$ cat src/rtl/uart_pkg.sv
`default_nettype none
// ============================================================================
// Module   : uart_pkg
// Brief    : Shared UART state encoding and default frame geometry.
// Revision : 1.0 - initial release
// ============================================================================
package uart_pkg;

    localparam int c_data_bits_dflt  = 8;
    localparam int c_oversample_dflt = 16;

    typedef enum logic [2:0] {
        ST_IDLE   = 3'd0,
        ST_START  = 3'd1,
        ST_DATA   = 3'd2,
        ST_PARITY = 3'd3,
        ST_STOP   = 3'd4,
        ST_DONE   = 3'd5
    } uart_state_t;

endpackage
`default_nettype wire

$ cat src/rtl/uart_sync2.sv
`default_nettype none
// ============================================================================
// Module   : uart_sync2
// Brief    : Two-flop synchronizer for a single async input, settable reset level.
// Revision : 1.0 - initial release
// ============================================================================
module uart_sync2 #(
    parameter logic RESET_VAL = 1'b1
) (
    input  logic clk,
    input  logic reset_n,
    input  logic d,
    output logic q
);

    logic r_meta;
    logic r_sync;

    always_ff @(posedge clk or negedge reset_n) begin
        if (!reset_n) begin
            r_meta <= RESET_VAL;
            r_sync <= RESET_VAL;
        end else begin
            r_meta <= d;
            r_sync <= r_meta;
        end
    end

    assign q = r_sync;

endmodule
`default_nettype wire

$ cat src/rtl/uart_rx_sampler.sv
`default_nettype none
// ============================================================================
// Module   : uart_rx_sampler
// Brief    : Oversampling UART receiver front end with stop-bit sample/strobe.
// Revision : 1.0 - initial release
// ============================================================================
module uart_rx_sampler
    import uart_pkg::*;
#(
    parameter int DATA_BITS  = c_data_bits_dflt,
    parameter int OVERSAMPLE = c_oversample_dflt,
    parameter int PARITY_EN  = 0,
    parameter int PARITY_ODD = 0
) (
    input  logic                 clk,
    input  logic                 reset_n,
    input  logic                 baud_tick,
    input  logic                 rx_in,
    output logic [DATA_BITS-1:0] rx_data,
    output logic                 rx_valid,
    output logic                 parity_error,
    output logic                 rx_bit_sample,
    output logic                 chk_stop,
    output logic                 busy
);

    localparam int c_tick_w = $clog2(OVERSAMPLE);
    localparam int c_bit_w  = $clog2(DATA_BITS + 1);

    localparam logic [c_tick_w-1:0] c_half_last = c_tick_w'(OVERSAMPLE / 2 - 1);
    localparam logic [c_tick_w-1:0] c_full_last = c_tick_w'(OVERSAMPLE - 1);
    localparam logic [c_tick_w-1:0] c_tick_one  = c_tick_w'(1);
    localparam logic [c_bit_w-1:0]  c_last_bit  = c_bit_w'(DATA_BITS - 1);
    localparam logic [c_bit_w-1:0]  c_bit_one   = c_bit_w'(1);
    localparam logic                c_par_inv   = (PARITY_ODD != 0);

    logic                 w_rxs;
    uart_state_t          w_after_data;
    logic [c_tick_w-1:0]  w_tick_last;
    logic                 w_in_frame;
    logic                 w_tick_hit;

    uart_state_t          r_state;
    logic [c_tick_w-1:0]  r_tick_cnt;
    logic [c_bit_w-1:0]   r_bit_cnt;
    logic [DATA_BITS-1:0] r_shift;
    logic                 r_perr;
    logic [DATA_BITS-1:0] r_rx_data;
    logic                 r_rx_valid;
    logic                 r_parity_error;
    logic                 r_rx_bit_sample;
    logic                 r_chk_stop;

    uart_sync2 #(
        .RESET_VAL (1'b1)
    ) u_rx_sync (
        .clk     (clk),
        .reset_n (reset_n),
        .d       (rx_in),
        .q       (w_rxs)
    );

    if (PARITY_EN != 0) begin : g_parity
        assign w_after_data = ST_PARITY;
    end else begin : g_no_parity
        assign w_after_data = ST_STOP;
    end

    // START waits half a bit to land mid-bit; later bits sample one full bit apart.
    assign w_tick_last = (r_state == ST_START) ? c_half_last : c_full_last;
    assign w_in_frame  = (r_state == ST_START) || (r_state == ST_DATA) ||
                         (r_state == ST_PARITY) || (r_state == ST_STOP);
    assign w_tick_hit  = baud_tick && w_in_frame && (r_tick_cnt == w_tick_last);

    always_ff @(posedge clk or negedge reset_n) begin
        if (!reset_n) begin
            r_state         <= ST_IDLE;
            r_tick_cnt      <= '0;
            r_bit_cnt       <= '0;
            r_shift         <= '0;
            r_perr          <= 1'b0;
            r_rx_data       <= '0;
            r_rx_valid      <= 1'b0;
            r_parity_error  <= 1'b0;
            r_rx_bit_sample <= 1'b1;
            r_chk_stop      <= 1'b0;
        end else begin
            r_rx_valid <= 1'b0;
            r_chk_stop <= 1'b0;

            if (baud_tick && w_in_frame) begin
                r_tick_cnt <= w_tick_hit ? '0 : r_tick_cnt + c_tick_one;
            end

            case (r_state)
                ST_IDLE: begin
                    if (baud_tick && !w_rxs) begin
                        r_state    <= ST_START;
                        r_tick_cnt <= '0;
                    end
                end
                ST_START: begin
                    if (w_tick_hit) begin
                        if (!w_rxs) begin
                            r_state   <= ST_DATA;
                            r_bit_cnt <= '0;
                            r_perr    <= 1'b0;
                        end else begin
                            r_state <= ST_IDLE;
                        end
                    end
                end
                ST_DATA: begin
                    if (w_tick_hit) begin
                        r_shift   <= {w_rxs, r_shift[DATA_BITS-1:1]};
                        r_bit_cnt <= r_bit_cnt + c_bit_one;
                        if (r_bit_cnt == c_last_bit) begin
                            r_state <= w_after_data;
                        end
                    end
                end
                ST_PARITY: begin
                    if (w_tick_hit) begin
                        r_perr  <= (w_rxs != ((^r_shift) ^ c_par_inv));
                        r_state <= ST_STOP;
                    end
                end
                ST_STOP: begin
                    // Level is committed a clock ahead of the strobe so the checker sees it settled.
                    if (w_tick_hit) begin
                        r_rx_bit_sample <= w_rxs;
                        r_state         <= ST_DONE;
                    end
                end
                ST_DONE: begin
                    r_chk_stop     <= 1'b1;
                    r_rx_valid     <= 1'b1;
                    r_rx_data      <= r_shift;
                    r_parity_error <= r_perr;
                    r_state        <= ST_IDLE;
                end
                default: begin
                    r_state <= ST_IDLE;
                end
            endcase
        end
    end

    assign rx_data       = r_rx_data;
    assign rx_valid      = r_rx_valid;
    assign parity_error  = r_parity_error;
    assign rx_bit_sample = r_rx_bit_sample;
    assign chk_stop      = r_chk_stop;
    assign busy          = (r_state != ST_IDLE);

endmodule
`default_nettype wire

$ cat config.mk
export PLATFORM = asap7
export DESIGN_NAME = uart_rx_sampler
export DESIGN_NICKNAME = d
export VERILOG_FILES = /design/src/rtl/uart_pkg.sv /design/src/rtl/uart_sync2.sv /design/src/rtl/uart_rx_sampler.sv
export SDC_FILE = /design/constraint.sdc
export NUM_CORES = 1
export LEC_CHECK = 0
export ABC_AREA = 1
export BUFFER_PORTS_ARGS = -buffer_cell BUFx4_ASAP7_75t_R
export CORE_MARGIN = 1
export CORE_UTILIZATION = 30
export CORNER = TC
export DETAILED_ROUTE_END_ITERATION = 7
export PLACE_DENSITY = 0.6
export REMOVE_ABC_BUFFERS = 1
export SKIP_LAST_GASP = 1
export SYNTH_ARGS = -nofsm -noshare
export SYNTH_HDL_FRONTEND = slang
export SYNTH_SLANG_ARGS = --single-unit
$ cat constraint.sdc
# times in ps, capacitances in fF
create_clock -name clk -period 636 [get_ports clk]
set_input_delay 127.2 -clock clk [delete_from_list [all_inputs] [get_ports clk]]
set_output_delay 127.2 -clock clk [all_outputs]
set_load 2 [all_outputs]
Word-level counts from Yosys, hierarchy flattened
Index checks and enable logic that the tools add are counted.
{"block": "word_totals", "register_bits": 33, "inputBits": 4, "out_inout_bits": 13}
{"block": "classes", "add_sub_neg": 2, "eq_ne": 15, "mux": 22, "reduce_logical": 17}
{"operator": "4-bit 2-to-1 mux", "n": 8}
{"operator": "3-bit 2-to-1 mux", "n": 6}
{"operator": "3-bit one-hot mux with 5 select lines", "n": 1}
{"operator": "2-bit inequality test, second input constant", "n": 6}
{"operator": "4-bit by 1-bit adder with 4-bit output, second input constant", "n": 2}
{"operator": "4-bit one-hot mux with 2 select lines", "n": 1}
{"operator": "4-bit AND reduction", "n": 2}
{"operator": "8-bit parity", "n": 1}
{"operator": "3-bit by 2-bit equality test with 1-bit output, second input constant", "n": 2}
{"operator": "3-bit equality test, second input constant", "n": 2}
{"operator": "6-bit AND reduction", "n": 1}
{"operator": "4-bit by 3-bit equality test with 1-bit output, second input constant", "n": 1}
{"operator": "4-bit equality test", "n": 1}
{"operator": "1-bit 2-to-1 mux", "n": 4}
{"operator": "2-bit AND reduction", "n": 2}
{"operator": "2-bit nonzero test", "n": 2}
{"operator": "3-bit by 1-bit equality test with 1-bit output, second input constant", "n": 1}
{"operator": "1-bit logical AND", "n": 3}
{"operator": "3-bit logical NOT", "n": 1}
{"operator": "1-bit logical OR", "n": 3}
{"operator": "3-bit nonzero test", "n": 1}
{"operator": "2-bit 2-to-1 mux", "n": 1}
{"operator": "2-bit by 1-bit inequality test with 1-bit output, second input constant", "n": 1}
{"operator": "1-bit one-hot mux with 2 select lines", "n": 1}
{"operator": "2 further kinds", "n": 2}

Logic depth before layout (Yosys ltp)
Gate-level depths: netlist of run 1.
{"block": "depth", "ltp_word": 10, "mapped_depth": 10}

Cells and area by module
Synthesis of run 1 repeated with hierarchy kept, for this count alone.
{"block": "unflattened", "hier_cells": 196, "area_unflattened_um2": 28.854}
{"module": "uart_rx_sampler", "instances": 1, "cells_each": 191, "area_per_inst_um2": 27.906, "seq_area_each_um2": 11.751}
{"module": "uart_sync2", "instances": 1, "cells_each": 5, "area_per_inst_um2": 0.948, "seq_area_each_um2": 0.758}

Worst setup path after synthesis of run 1
OpenSTA, ideal clock, no wires.
{"block": "synth_path", "kind": "input to register", "startpoint": "input baud_tick", "endpoint": "register r_shift[5]", "setup_ps": 28.6, "arrival_ps": 283.6, "required_ps": 607.4, "path_slack_ps": 323.8, "path_stages": 8, "n_path_buf": 1, "path_cell_list": "INVx1 -> AOI21x1 -> NAND3x2 -> NOR2x2 -> NAND2x2 -> BUFx12f -> NAND2x2 -> OAI21x1"}
{"block": "synth_via", "elab_chain_cells": 3}
{"item": "start, declared", "line_no": "uart_rx_sampler.sv:17", "source": "input logic baud_tick,"}
{"item": "1-bit logical AND (2 in a row)", "line_no": "uart_rx_sampler.sv:73", "source": "assign w_tick_hit = baud_tick && w_in_frame && (r_tick_cnt == w_tick_last);"}
{"item": "2-bit AND reduction (no line)"}
{"item": "end signal, assigned", "line_no": "uart_rx_sampler.sv:115", "source": "r_shift <= {w_rxs, r_shift[DATA_BITS-1:1]};"}
{"item": "end, declared", "line_no": "uart_rx_sampler.sv:46", "source": "logic [DATA_BITS-1:0] r_shift;"}
No other way between the ends.
A chain may end at the register's enable or synchronous reset.

Final worst setup path of run 1
{"block": "layout_path", "startpoint": "register r_state[1]", "endpoint": "output busy"}
{"block": "layout_via", "elab_chain_cells": 1}
{"item": "start, declared", "line_no": "uart_rx_sampler.sv:43", "source": "uart_state_t r_state;"}
{"item": "start signal, assigned", "line_no": "uart_rx_sampler.sv:118", "source": "r_state <= w_after_data;"}
{"item": "3-bit nonzero test", "line_no": "uart_rx_sampler.sv:154", "source": "assign busy = (r_state != ST_IDLE);"}
{"item": "end, declared", "line_no": "uart_rx_sampler.sv:24", "source": "output logic busy"}
No other way between the ends.

==> run summary, run 1 <==
The flow ran to the end, and the final reports show no timing, DRC or antenna violations. Clock tree synthesis selected as its root buffer the cell BUFx2_ASAP7_75t_R. Adding up every negative setup slack in the final design gives 0 ps. IR analysis of the VDD net gives a maximum drop of 1.600 mV. Using the TritonRoute via totals, the vias-per-cell ratio works out to 5.102. The leading area contributor after synthesis is DFFASRHQNx1_ASAP7_75t_R.

The die outline height was 11.76 microns. The tightest min-delay check is of the reg -> reg type. The full die area was 138.2 sq um; the total power divided by cell area was 6798 mW/mm^2.

Clock tree synthesis found a total of 33 sinks. The area of the core was 91.85 sq um. After clock tree synthesis, the clock-pin slew on the worst setup and hold paths is 32 ps. Routability-driven placement finished with a final weighted congestion of 0.5074.

The synthesis warning total came out at 1. Setup repair after global routing left no endpoint under its margin. The multi-input combinational cells in the finished layout cover a total of 12.96 sq um. Start-to-end type of the worst setup path: reg -> out. The total CTS buffers is 5, and the adder and majority gate portion of the synthesized area is 0. The number of gates resized after CTS was 0.

The run gives 0 as the final count of hold timing violations. In the synthesized netlist the dominant register cell turns out to be DFFASRHQNx1_ASAP7_75t_R. The analysis attributes to cell leakage a power of 22.70 nW. Number of iterations in the first detailed-routing pass: 2. The maximum fanout along the worst path is 7. The simple-gate share of the synthesized area is 0.2445, and the number of global-route vias before repair is 1583. The first routing iteration left 42 violations. The number of maximum-capacitance violations is 0. Data on the critical path arrives at its endpoint at 261 ps. The logs give 190 microns for the length of routed M3 wiring and 12.51 sq um for the area taken by flip-flops and latches.

In this run the core area contains 35 standard-cell rows. The synthesized netlist occupies a cell area of 28.56 sq um. For the length of routed wiring on M2, the log shows 164 microns. Synthesis inferred 33 register bits. Counting every instance in the synthesized netlist gives 203.

The total detailed-routing wirelength is 398 microns, and the number of buffer cells added on primary ports is 16. The post-CTS setup buffer count came out at 0. TritonCTS built the clock tree. At the placement stage, the worst setup path has a slack of 278.3 ps. Dividing the detail-routed wire length by the instance count gives 1.236 microns.

By area, the combinational part of the netlist is dominated by simple AND/OR/NAND/NOR gates. For the number of top-level pins, the log shows 17. The first-pass GRT wire length is 692 microns, and the share of final-layout standard cells stronger than drive strength 1 is 0.1825. The count of hold buffers inserted by post-cts repair is 0. The xor and xnor fraction of the mapped netlist area is 0.05054, and the post-synthesis area per instance is 0.1407 sq um. The M4 wirelength from detailed routing is 29 microns, and the complex-gate fraction of the synthesized area is 0.1588. The area growth from synthesis to layout is 16.90%. The number of distinct library cells after synthesis is 28, and the routed via count is 1643. Derived from the worst setup path, the maximum achievable clock frequency is 2578 MHz. The filler cells instantiated in the layout total 473. In the final design database the tool counted 256 nets. In the post-synthesis netlist, the biggest area contributors are DFFASRHQNx1_ASAP7_75t_R (44%), NOR2x1_ASAP7_75t_R (8.0%), OAI21x1_ASAP7_75t_R (6.9%). The initial core utilization is 0.3109, and the M2 track demand over resource is 0.08688. Entering global routing, the biggest net connects 34 pins. The routed design could run at a clock period as short as 387.9 ps. The die outline width was 11.76 microns; the number of H-tree levels was 2.

For the M4 demand-to-capacity share in global routing, the log shows 0.01432. The part of the Yosys area used for sequential elements was 0.4380. The layer with the highest usage is M2. At the worst endpoint, the required time is 509 ps. The remaining number of nets flagged by the antenna check after routing came out at 0.

The tools report the final number of setup-violating endpoints as 0. Setup slack closes at 248.1 ps. The relative slew slack is 0.4685. The M3 track demand over resource in global routing is 0.07392.

At the pin with the least slew margin, the transition time is 170.1 ps. For the worst clock skew on the final layout, the log shows 5.518 ps. The final clock period utilization by the worst path came out at 0.6099.

The largest buffer count on any clock path is 2. The worst setup path is launched from a flop. Global routing finished with a remaining overflow of 0.

For the global router's overall resource usage, the log shows 0.03871. The fraction of synthesized cell area taken by the top area cell type was 0.4380. The number of antenna diodes in the final layout is 0.

After detailed routing, the number of remaining DRC violations is 0. The most common cell in the synthesized netlist is INVx1_ASAP7_75t_R. The number of pins exceeding their max-slew limit in the final report is 0, and the post-DP HPWL is 304.7 microns. The worst setup path is captured at an output port. By count the netlist is led by INVx1_ASAP7_75t_R (41), DFFASRHQNx1_ASAP7_75t_R (33), NOR2x1_ASAP7_75t_R (26). Source-to-sink clock delay at the later pin of the worst-skew pair: 52 ps. Fraction of registers with async set/reset: 1.000.
per-layer routing:
layer,share of wire,up-vias
M2,0.41,900
M1,-,681
M6,0,0
M7,0,-
M4,0.073,15
M5,0.038,0
M3,0.48,47
flip-flops by register name, summed over array words and instances, names as in the netlist:
| register | cells |
|---|---|
| r_shift | 8 |
| rx_data | 8 |
| r_bit_cnt | 4 |
| r_tick_cnt | 4 |
| r_state | 3 |
| chk_stop | 1 |
| parity_error | 1 |
| r_perr | 1 |
| rx_bit_sample | 1 |
| u_rx_sync.q | 1 |
| u_rx_sync.r_meta | 1 |
power by group:
group / switching [mW] / total, mW / internal (mW) / leakage (nW)
clock network: 0.0208 / 0.0360 / 0.0152 / 0.725
logic: 0.0651 / 0.110 / 0.0449 / 16.9
registers: 0.0169 / 0.0809 / 0.0641 / 5.08
total: 0.103 / 0.227 / 0.124 / 22.7
stage by stage:
step / utilization / total power, mW / instances / hold WS (ps) / area, sq um
floorplan: - / 0.1758 / 229 / 46.63 / 29.07
global route: 0.3635 / 0.2378 / 322 / 46.70 / 33.39
detailed placement: 0.3565 / 0.1937 / 315 / 47.23 / 32.75
global placement: 0.3565 / 0.1927 / 315 / 47.01 / 32.75
finish: 0.3635 / 0.2270 / 322 / 45.25 / 33.39
CTS: 0.3635 / 0.2293 / 322 / 45.42 / 33.39
worst max-delay path, cell delays in order (launching register included):
cell and delay, ps:
DFFASRHQNx1_ASAP7_75t_R 97, NAND2x1_ASAP7_75t_R 41, NOR2x1_ASAP7_75t_R 23, INVx1_ASAP7_75t_R 17, BUFx4_ASAP7_75t_R 28
final cells by class:
| cell class | instances | share of cell area |
|---|---|---|
| Timing Repair Buffer | 16 | 0.04891 |
| Clock inverter | 1 | 0.002183 |
| Multi-Input combinational cell | 118 | 0.3882 |
| Tie cell | 33 | 0.04323 |
| Sequential cell | 33 | 0.3747 |
| Inverter | 45 | 0.06463 |
| Clock buffer | 6 | 0.01703 |
| Tap cell | 70 | 0.06114 |
worst paths after layout:
check / from / endpoint / slack, ps / cells after the start
max: r_state[1] / busy / 248 / 4
min: u_rx_sync.r_meta / u_rx_sync.q / 45 / 1
max reg2reg: r_state[2] / r_shift[3] / 297 / 8
min reg2reg: u_rx_sync.r_meta / u_rx_sync.q / 45 / 1
max in group asynchronous: reset_n / u_rx_sync.r_meta / 500 / 1
min in group asynchronous: reset_n / r_state[2] / 83 / 1
logic make-up after synthesis:
family                    after synthesis
other                                   1
and+or+nand+nor                        69
buffers and inverters                  51
DFF                                    33
AOI/OAI and AO/OA                      40
xor gates and xnor gates                9
cells in the final DEF, fill, tap and decap left out, types with 2 or more instances in the layout:
master	netlist	final
INVx1_ASAP7_75t_R	41	41
DFFASRHQNx1_ASAP7_75t_R	33	33
TIEHIx1_ASAP7_75t_R	1	33
NOR2x1_ASAP7_75t_R	26	26
NAND2x1_ASAP7_75t_R	19	19
OAI21x1_ASAP7_75t_R	17	17
BUFx4_ASAP7_75t_R	0	16
AO21x1_ASAP7_75t_R	12	12
XOR2x2_ASAP7_75t_R	8	8
AND3x1_ASAP7_75t_R	7	7
NAND3x1_ASAP7_75t_R	6	6
AOI21x1_ASAP7_75t_R	5	5
BUFx2_ASAP7_75t_R	3	5
AOI211x1_ASAP7_75t_R	4	4
AND2x2_ASAP7_75t_R	3	3
NAND2x2_ASAP7_75t_R	3	3
OR3x1_ASAP7_75t_R	2	2
INVx3_ASAP7_75t_R	1	2
No activity file was read; power rests on OpenSTA's default activity.
==> run 2, diff against run 1 <==
Clock period 636 ps to 390 ps, I/O delays scaled along.
==> run 2 against run 1 <==
- non-clock buffer count up 1
- critical path depth did not move
- via count up 2.0%
- largest power group unchanged
- sequential power increased by 63%
- largest cell class unchanged
- cell area up 0.26%
- register-to-register slack got worse by 240 ps
- die area is the same
- combinational power grew 65%
==> run summary, run 2 (same netlist as run 1, synthesis figures left out) <==
Total CTS buffers: 5 (unchanged). Final number of setup-violating endpoints: 0 (unchanged). The post-DP HPWL is 308.9 microns (was 304.7 microns). For the maximum clock frequency, the log shows 2939 MHz.

Worst min-delay path class: in -> reg (was reg -> reg). The number of buffer cells added on primary ports came out at 16 (unchanged). Setup TNS: 0 ps (unchanged). The tools report the nature of the critical path endpoint as an output port (unchanged). The tools report the count of routing violations after the opening detailed-route iteration as 33 (was 42). The number of sinks handled by clock tree synthesis came out at 33 (unchanged). The number of iterations in the first detailed-routing pass is 2 (unchanged). The number of top-level pins came out at 17 (unchanged). Number of design rule violations left after detail routing: 0 (unchanged). The pin count of the biggest net entering global routing is 34 (unchanged). Worst clock skew on the final layout: 5.748 ps (was 5.518 ps). The initial core utilization was 0.3109 (unchanged); the source-to-sink clock delay at the later pin of the worst-skew pair was 52 ps (about the same). The relative area change from synthesis to final layout came out at 17.20% (was 16.90%). TritonCTS built the clock tree. For the total detailed-routing wirelength, the log shows 418 microns (was 398 microns). The destination of the worst hold path was u_rx_sync.r_meta (was u_rx_sync.q). The final clock period utilization by the worst path came out at 0.8725. The flow ran to the end, and the final reports show no timing, DRC or antenna violations.

The maximum fanout along the worst path was 7 (unchanged). The total power divided by cell area is 11110 mW/mm^2 (was 6798 mW/mm^2), and the global-route congestion overflow total is 0 (unchanged). Area of the core: 91.85 sq um (unchanged). The share of final-layout standard cells stronger than drive strength 1 was 0.1858 (was 0.1825); the count of standard-cell rows was 35 (unchanged). Origin of the worst min-delay path: rx_in (was u_rx_sync.r_meta). The run gives 262 ps (was 261 ps) as the critical path data arrival time. The total instance count after detailed placement is 316 (was 315). The tools report the area of all placed cells without fillers as 33.48 sq um (was 33.39 sq um). Start-to-end type of the worst setup path: reg -> out (unchanged). The remaining number of nets flagged by the antenna check after routing is 0 (unchanged), and the setup slack of the most critical reg-to-reg path is 54 ps (was 297 ps).

The pin slew with the least headroom to its limit came out at 104.3 ps (was 170.1 ps). The cell leakage power is 22.90 nW (was 22.70 nW). The tools report the relative slew slack as 0.6742 (was 0.4685). The final count of hold timing violations is 0 (unchanged).

The instance area at placement is 32.83 sq um (was 32.75 sq um), and the number of global-route vias before repair is 1579 (was 1583). The tools report the post-layout total power as 0.3720 mW (was 0.2270 mW). The number of vias per cell was 5.189 (was 5.102); the final core utilization was 0.3644 (was 0.3635). The reg-to-reg critical path endpoint was r_shift[3] (unchanged).

The tools report the final RePlAce weighted congestion as 0.5100 (was 0.5074). The number of cells on the worst reg-to-reg path is 8 (unchanged), and the final-layout fill cell count is 473 (unchanged). The start of the worst register-to-register path was r_state[2] (unchanged). Hold-critical path depth: 1 (unchanged). The post-layout instance count excluding filler cells was 323 (was 322); the shortest period the worst path allows was 340.3 ps. The type of element launching the critical path was a flop (unchanged).

The post-CTS setup buffer count came out at 0 (unchanged). The tools report the count of hold buffers inserted by post-cts repair as 0 (unchanged). The tools report the number of pins exceeding their max-slew limit in the final report as 0 (unchanged).

The logs give 2 (unchanged) for the number of H-tree levels and 1676 (was 1643) for the routed via count. The number of maximum-capacitance violations is 0 (unchanged). The logs give 715 microns (was 692 microns) for the first-pass GRT wire length and 0.04007 (was 0.03871) for the global router's overall resource usage.

The die outline width was 11.76 microns (unchanged); the full die area was 138.2 sq um (unchanged). The die outline height was 11.76 microns (unchanged); the number of gates resized after cts was 0 (unchanged). Highest-count cells in the layout ignoring fill and taps: INVx1_ASAP7_75t_R (41), DFFASRHQNx1_ASAP7_75t_R (33), TIEHIx1_ASAP7_75t_R (33), NOR2x1_ASAP7_75t_R (26), NAND2x1_ASAP7_75t_R (19) (unchanged). For the largest buffer count on any clock path, the log shows 2 (unchanged).

The diode insertion count for antenna repair came out at 0 (unchanged). Clock transition at the registers of the reported paths: 32 ps (about the same). Net total in the final layout: 257 (was 256).

The most common cell after layout, fill and taps aside was INVx1_ASAP7_75t_R (unchanged). The tools report the cell at the root of the clock tree as BUFx2_ASAP7_75t_R (unchanged). The run gives 312 ps (was 509 ps) as the worst path required time.

The worst voltage drop across the vdd grid was 2.319 mV (was 1.600 mV). Setup repair after global routing left no endpoint under its margin. Average routed wire per standard cell: 1.294 microns (was 1.236 microns).
run 2: changes by cell type in the layout (fill, tap and decap cells not counted):
cell	change
BUFx3_ASAP7_75t_R	+1
run 2: power breakdown:
group	total (mW)	internal [mW]	switching, mW	leakage (nW)
combinational	0.181	0.0738	0.107	17.1
clock	0.0587	0.0248	0.0339	0.725
sequential	0.132	0.104	0.0279	5.08
run 2: layer usage:
layer  GRT usage  wire, microns
M2       0.09110            177
M3       0.07639            199
M4       0.01374             24
M5       0.01573             16
M6             0              0
M7             0              0
run 2: layout make-up:
cell class,count,area (sq um),share of cell area
multi-input combinational,118,12.96,0.3872
sequential,33,12.51,0.3737
inverter,45,2.158,0.06446
tap,70,2.041,0.06098
timing repair buffer,17,1.720,0.05139
tie,33,1.443,0.04312
clock buffer,6,0.5686,0.01699
clock inverter,1,0.07290,0.002178
run 2: worst max-delay path by stage:
stage,start,end,cells after the start
4_1_cts,r_state[1],busy,4
3_5_place_dp,r_state[2],r_shift[1],8
5_1_grt,r_state[1],busy,4
2_1_floorplan,r_state[2],r_shift[0],8
6_report,r_state[1],busy,4
3_3_place_gp,r_state[2],r_shift[2],8
run 2: critical path, cell delays in order (launching register included):
cell and delay [ps]:
DFFASRHQNx1_ASAP7_75t_R 97, NAND2x1_ASAP7_75t_R 43, NOR2x1_ASAP7_75t_R 24, INVx1_ASAP7_75t_R 18
BUFx4_ASAP7_75t_R 29
run 2: through the flow:
step                      hold slack (ps)  worst slack, ps
final                               28.17            49.73
after global routing                22.74            35.91
after CTS                           26.63            48.54
after detailed placement            47.09            55.67
after global placement              47.25            59.95
after floorplan                     46.63            71.39
